### src/rtl/e_digit_sequencer_pkg.sv
// Shared types for the e digit sequencer: FSM states, error codes and a
// small saturating-increment helper.
package e_digit_sequencer_pkg;

  typedef enum logic [2:0] {
    S_IDLE,
    S_CALC_GO,
    S_CALC_WAIT,
    S_CONV_GO,
    S_CONV_WAIT,
    S_DRAIN,
    S_FAIL
  } state_t;

  localparam logic [1:0] ERR_NONE     = 2'd0;
  localparam logic [1:0] ERR_TIMEOUT  = 2'd1;
  localparam logic [1:0] ERR_FIFO_OVF = 2'd2;
  localparam logic [1:0] ERR_CNT_OVF  = 2'd3;

  function automatic logic [7:0] sat_inc8(input logic [7:0] v);
    return (v == 8'hFF) ? v : v + 8'd1;
  endfunction

endpackage

### src/rtl/e_digit_sequencer_digit_fifo.sv
// Synchronous digit FIFO with extra-MSB pointers for full/empty; flush resets
// both pointers and wins over push/pop in the same cycle.
module digit_fifo #(
  parameter int WIDTH = 4,
  parameter int DEPTH = 16
) (
  input  logic                     clk,
  input  logic                     rst,
  input  logic                     flush,
  input  logic                     push,
  input  logic [WIDTH-1:0]         din,
  input  logic                     pop,
  output logic [WIDTH-1:0]         dout,
  output logic                     empty,
  output logic                     full,
  output logic [$clog2(DEPTH):0]   count
);
  localparam int AW = $clog2(DEPTH);
  localparam logic [AW:0] PTR_ONE = 1;

  logic [WIDTH-1:0] mem [DEPTH];
  logic [AW:0]      wr_ptr;
  logic [AW:0]      rd_ptr;
  logic             do_push;
  logic             do_pop;

  assign empty   = (wr_ptr == rd_ptr);
  assign full    = (wr_ptr[AW] != rd_ptr[AW]) && (wr_ptr[AW-1:0] == rd_ptr[AW-1:0]);
  assign count   = wr_ptr - rd_ptr;
  assign dout    = mem[rd_ptr[AW-1:0]];
  assign do_pop  = pop && !empty;
  // A pop frees the head slot this cycle, so a push into a full FIFO is legal then.
  assign do_push = push && (!full || do_pop);

  always_ff @(posedge clk or posedge rst) begin
    if (rst) begin
      wr_ptr <= '0;
      rd_ptr <= '0;
    end else if (flush) begin
      wr_ptr <= '0;
      rd_ptr <= '0;
    end else begin
      if (do_push) wr_ptr <= wr_ptr + PTR_ONE;
      if (do_pop)  rd_ptr <= rd_ptr + PTR_ONE;
    end
  end

  always_ff @(posedge clk) begin
    if (do_push && !flush) mem[wr_ptr[AW-1:0]] <= din;
  end

endmodule

### src/rtl/e_digit_sequencer.sv
// Sequences one e computation run: e_calc, then convert_to_10, buffering the
// decimal digits and streaming them out over valid/ready.
//   state     | meaning
//   IDLE      | waiting for go
//   CALC_GO   | calc_start pulse
//   CALC_WAIT | waiting for calc_done (timed)
//   CONV_GO   | conv_start pulse
//   CONV_WAIT | capturing digits until conv_done (timed per digit)
//   DRAIN     | emptying FIFO, then run_done
//   FAIL      | error latched, FIFO flushed, back to IDLE
module e_digit_sequencer
  import e_digit_sequencer_pkg::*;
#(
  parameter int DIGIT_W        = 4,
  parameter int FIFO_DEPTH     = 16,
  parameter int MAX_DIGITS     = 128,
  parameter int TIMEOUT_CYCLES = 100000
) (
  input  logic               clk,
  input  logic               rst,
  input  logic               go,
  input  logic               abort,
  output logic               calc_start,
  input  logic               calc_done,
  output logic               conv_start,
  input  logic               conv_valid,
  input  logic [DIGIT_W-1:0] conv_digit,
  input  logic               conv_done,
  output logic               out_valid,
  input  logic               out_ready,
  output logic [DIGIT_W-1:0] out_digit,
  output logic               busy,
  output logic               run_done,
  output logic               err,
  output logic [1:0]         err_code,
  output logic [7:0]         digit_count
);
  localparam int TMR_W = $clog2(TIMEOUT_CYCLES + 1);
  localparam int CNT_W = $clog2(MAX_DIGITS + 1);
  localparam int LVL_W = $clog2(FIFO_DEPTH) + 1;
  localparam logic [TMR_W-1:0] TMR_LOAD = TMR_W'(TIMEOUT_CYCLES - 1);
  localparam logic [TMR_W-1:0] TMR_ONE  = 1;
  localparam logic [CNT_W-1:0] CNT_MAX  = CNT_W'(MAX_DIGITS);
  localparam logic [CNT_W-1:0] CNT_ONE  = 1;

  state_t             state;
  logic [TMR_W-1:0]   timer;
  logic [CNT_W-1:0]   n_acc;
  logic               fifo_flush;
  logic               fifo_push;
  logic               fifo_pop;
  logic               fifo_empty;
  logic               fifo_full;
  logic [DIGIT_W-1:0] fifo_dout;
  logic [LVL_W-1:0]   fifo_level;
  logic               fail_now;
  logic [1:0]         fail_code;

  assign out_valid = !fifo_empty;
  assign out_digit = fifo_empty ? '0 : fifo_dout;
  assign fifo_pop  = out_valid && out_ready;

  // Error priority: FIFO overflow, then digit-count overflow, then timeout.
  always_comb begin
    fifo_push = 1'b0;
    fail_now  = 1'b0;
    fail_code = ERR_NONE;
    if (!abort && state == S_CONV_WAIT && conv_valid) begin
      if (fifo_full && !fifo_pop) begin
        fail_now  = 1'b1;
        fail_code = ERR_FIFO_OVF;
      end else if (n_acc == CNT_MAX) begin
        fail_now  = 1'b1;
        fail_code = ERR_CNT_OVF;
      end else begin
        fifo_push = 1'b1;
      end
    end
    if (!abort && !fail_now && timer == '0 &&
        ((state == S_CALC_WAIT && !calc_done) ||
         (state == S_CONV_WAIT && !conv_valid && !conv_done))) begin
      fail_now  = 1'b1;
      fail_code = ERR_TIMEOUT;
    end
  end

  assign fifo_flush = abort || (state == S_IDLE && go) || fail_now;

  digit_fifo #(
    .WIDTH (DIGIT_W),
    .DEPTH (FIFO_DEPTH)
  ) u_fifo (
    .clk   (clk),
    .rst   (rst),
    .flush (fifo_flush),
    .push  (fifo_push),
    .din   (conv_digit),
    .pop   (fifo_pop),
    .dout  (fifo_dout),
    .empty (fifo_empty),
    .full  (fifo_full),
    .count (fifo_level)
  );

  always_ff @(posedge clk or posedge rst) begin
    if (rst) begin
      state       <= S_IDLE;
      timer       <= '0;
      n_acc       <= '0;
      calc_start  <= 1'b0;
      conv_start  <= 1'b0;
      busy        <= 1'b0;
      run_done    <= 1'b0;
      err         <= 1'b0;
      err_code    <= ERR_NONE;
      digit_count <= '0;
    end else begin
      calc_start <= 1'b0;
      conv_start <= 1'b0;
      run_done   <= 1'b0;
      if (abort) begin
        state <= S_IDLE;
        busy  <= 1'b0;
      end else begin
        case (state)
          S_IDLE: begin
            if (go) begin
              state       <= S_CALC_GO;
              calc_start  <= 1'b1;
              busy        <= 1'b1;
              err         <= 1'b0;
              err_code    <= ERR_NONE;
              digit_count <= '0;
              n_acc       <= '0;
            end
          end
          S_CALC_GO: begin
            state <= S_CALC_WAIT;
            timer <= TMR_LOAD;
          end
          S_CALC_WAIT: begin
            if (calc_done) begin
              state      <= S_CONV_GO;
              conv_start <= 1'b1;
            end else if (fail_now) begin
              state    <= S_FAIL;
              err      <= 1'b1;
              err_code <= fail_code;
            end else begin
              timer <= timer - TMR_ONE;
            end
          end
          S_CONV_GO: begin
            state <= S_CONV_WAIT;
            timer <= TMR_LOAD;
          end
          S_CONV_WAIT: begin
            if (fail_now) begin
              state    <= S_FAIL;
              err      <= 1'b1;
              err_code <= fail_code;
            end else begin
              if (fifo_push) begin
                n_acc       <= n_acc + CNT_ONE;
                digit_count <= sat_inc8(digit_count);
                timer       <= TMR_LOAD;
              end else if (timer != '0) begin
                timer <= timer - TMR_ONE;
              end
              if (conv_done) state <= S_DRAIN;
            end
          end
          S_DRAIN: begin
            if (fifo_level == '0) begin
              state    <= S_IDLE;
              run_done <= 1'b1;
              busy     <= 1'b0;
            end
          end
          S_FAIL: begin
            state <= S_IDLE;
            busy  <= 1'b0;
          end
          default: begin
            state <= S_IDLE;
            busy  <= 1'b0;
          end
        endcase
      end
    end
  end

endmodule

### config.mk
export PLATFORM = ihp-sg13g2
export DESIGN_NAME = e_digit_sequencer
export DESIGN_NICKNAME = d
export VERILOG_FILES = /design/src/rtl/e_digit_sequencer_pkg.sv /design/src/rtl/e_digit_sequencer_digit_fifo.sv /design/src/rtl/e_digit_sequencer.sv
export SDC_FILE = /design/constraint.sdc
export NUM_CORES = 1
export LEC_CHECK = 0
export BUFFER_PORTS_ARGS = -buffer_cell sg13g2_buf_2
export CAP_MARGIN = 20
export CORE_ASPECT_RATIO = 0.5
export CORE_MARGIN = 20
export CORE_UTILIZATION = 24
export DETAILED_ROUTE_END_ITERATION = 10
export HOLD_SLACK_MARGIN = 0.03
export SLEW_MARGIN = 30
export SYNTH_ARGS = -nofsm -noshare
export SYNTH_HDL_FRONTEND = slang
export SYNTH_SLANG_ARGS = --single-unit
### constraint.sdc
create_clock -name clk -period 4.4 [get_ports clk]
set_input_delay 0.88 -clock clk [delete_from_list [all_inputs] [get_ports clk]]
set_output_delay 0.88 -clock clk [all_outputs]
set_load 0.03 [all_outputs]
==> reports/summary.txt <==
Outcome: finished, violations left
Failing checks: max-fanout violations
Post-DP HPWL: 15.0 mm
Die H: 193 um
Fin util: 30.8%
Detailed Routing Iterations Pass 1: 4
Starting density of the core: 25.0%
Setup crit end kind: output pin
Worst EP arrival: 1.75 ns
Iter 0 DRT Violations: 159
Synth area leader: dfrbpq_1
Hold Vio Cnt, Final: 0
Commonest non-fill, non-tap cells in the layout: 117 x dfrbpq_1, 66 x mux2_1, 64 x tiehi, 49 x o21ai_1, 49 x buf_16
Final wirelength: 20.6 mm
CP Class: flip-flop to output pin
Std cell rows: 39
Depth of the CTS H-tree: 5
Non-filler instance count after layout: 708
Min Clock Period, post-route: 2.63 ns
Reg2Reg Setup Slack: 2.28 ns
Max frequency: 0.381 GHz
Final setup TNS: 0 ns
Number of cells after detailed placement: 648
GP Congestion: 0.476
Taps Inserted: 0
Cts bufs inserted: 49
GRT Total Usage: 4.15%
Lkg Pwr: 2.06 uW
Crit Path Max Fanout: 7
DR vias: 4557
CP max stage delay: 0.33 ns
Final ANT Viol Nets: 0
Yosys warnings: 1
Syn Area/Cell: 19.8 um^2
Fin. max-slew vios: 0
Vias in the first global route: 4732
N_diodes: 0
Die Span X: 347 um
Commonest non-fill, non-tap cell in the layout: dfrbpq_1
Synth area leaders: dfrbpq_1 51%, mux2_1 11%, mux4_1 6.4%
Synth Instances: 571
RSZ-0062 raised after global routing: no
Synth Register Bits: 117
P&R area growth vs syn: 23.3%
Share of post-route cells with drive strength above 1: 13.6%
CP bufs+invs: 2
Pin count of the biggest net entering global routing: 17
Total gr overflow: 0
Max-Cap Viols: 0
Final worst path period share: 59.7%
Critical path's slowest cell: dfrbpq_1
Wire length per cell: 29.1 um
Vias per cell: 6.44
Max transition margin: 82.4%
# setup viols final: 0
Element type at the critical path start: flip-flop
Clk root buf: buf_16
Worst VDD drop: 2.56 mV
Resized cells post-CTS: 0
Longest Clk Path Bufs: 3
Nets: 711
CTS Hold Bufs: 0
Post-route DRC: 0
Type of the worst min-delay path: flip-flop to flip-flop
Yosys top cell area share: 50.7%
Initial antenna violation count: 0
Core area: 45100 um^2
Clock transition at the registers of the reported paths: 0.02 ns
Slew @ Worst Pin: 0.441 ns
Crit path cell chain: xor2_1 -> nor4_2 -> nand2_1 -> buf_1 -> and2_1 -> buf_2
Sequential area share after synthesis: 50.7%
Quantity of I/O buffers inserted on ports: 31
Die Footprint: 67100 um^2
Post-CTS Setup Bufs: 0
CTS sink cnt: 117
Synthesized area: 11300 um^2
Final WS setup: 1.77 ns
Count of cell types in the netlist: 39
Worst Path Required: 3.52 ns
First-pass GRT wire length: 32.8 mm
I/O pin total: 32
Max-fanout violation count: 1
CTS tree: built
Clock Skews: 0.0122 ns
Dpl ws: 1.74 ns
Power Density: 276 nW/um^2
Worst-Skew Late Latency: 0.29 ns
Crit-path leading delay family: simple AND/OR/NAND/NOR gates
==> logic make-up after synthesis <==
kind of cell / count (synthesis) / share of synthesized area [%]
mux: 85 / 17.0
other cells: 1 / 0.0642
compound gates: 96 / 8.30
simple gates: 189 / 15.4
buf+inv: 68 / 6.54
xor+xnor: 15 / 1.93
flops: 117 / 50.7
==> power by group <==
part | internal, uW | switching, uW | total, uW
clock network | 1620 | 519 | 2140
registers | 1520 | 41.5 | 1560
logic | 57.8 | 84.9 | 143
==> through the flow <==
step | hold WS [ns] | instance area [um^2] | power (uW)
floorplan | 0.270 | 11800 | 1670
global placement | 0.283 | 11600 | 1700
detailed placement | 0.286 | 11600 | 1710
CTS | 0.291 | 13900 | 3850
global route | 0.308 | 13900 | 3940
finish | 0.290 | 13900 | 3840
==> final timing paths <==
kind | from | to | cells after the start
max | u_fifo.rd_ptr[0] | out_digit[3] | 6
max in group asynchronous | rst | n_acc[3] | 5
min reg2reg | busy | busy | 2
max reg2reg | u_fifo.rd_ptr[0] | u_fifo.mem[10][2] | 7
min | busy | busy | 2
min in group asynchronous | rst | digit_count[3] | 2
==> metal layers <==
metal	wire (um)	vias up	GRT usage, %
Metal1	-	2336	-
Metal2	11000	2138	10.2
Metal3	9160	83	6.72
Metal4	506	0	0.117
Metal5	0	-	0
==> Yosys cell counts, drive strengths merged <==
| library cell | count |
|---|---|
| xor2 | 11 |
| nand4 | 6 |
| nand3b | 2 |
| nor2 | 36 |
| a21o | 9 |
| or3 | 8 |
| nand2 | 41 |
| xnor2 | 4 |
| or4 | 2 |
| a22oi | 3 |
| nor4 | 7 |
| mux4 | 19 |
| o21ai | 49 |
| nor2b | 13 |
| and3 | 3 |
| inv | 12 |
| nand2b | 7 |
| and2 | 12 |
| dfrbpq | 117 |
| nand3 | 24 |
| a221oi | 4 |
| tiehi | 1 |
| a21oi | 31 |
| buf | 56 |
| mux2 | 66 |
| nor3 | 19 |
| or2 | 6 |
| and4 | 3 |
==> area by class of cell <==
class,count,area [um^2]
Sequential cell,117,5730
Fill cell,2844,31200
Clock buffer,49,2220
Clock inverter,11,59.9
Timing Repair Buffer,70,564
Tie cell,64,464
Inverter,12,65.3
Multi-Input combinational cell,385,4820
==> sequential cells by signal (all words and copies together) (netlist names), 2 cells and up <==
register and cells:
u_fifo.rd_ptr 5, u_fifo.wr_ptr 5, err_code 2, u_fifo.mem 64
state 3, digit_count 8, timer 17, n_acc 8
==> tightest hold or removal path: stages, from the launching register on <==
cell and delay, ns:
dfrbpq_1 0.17, a21oi_1 0.05, nor3_1 0.03
No activity file was read; power rests on OpenSTA's default activity.
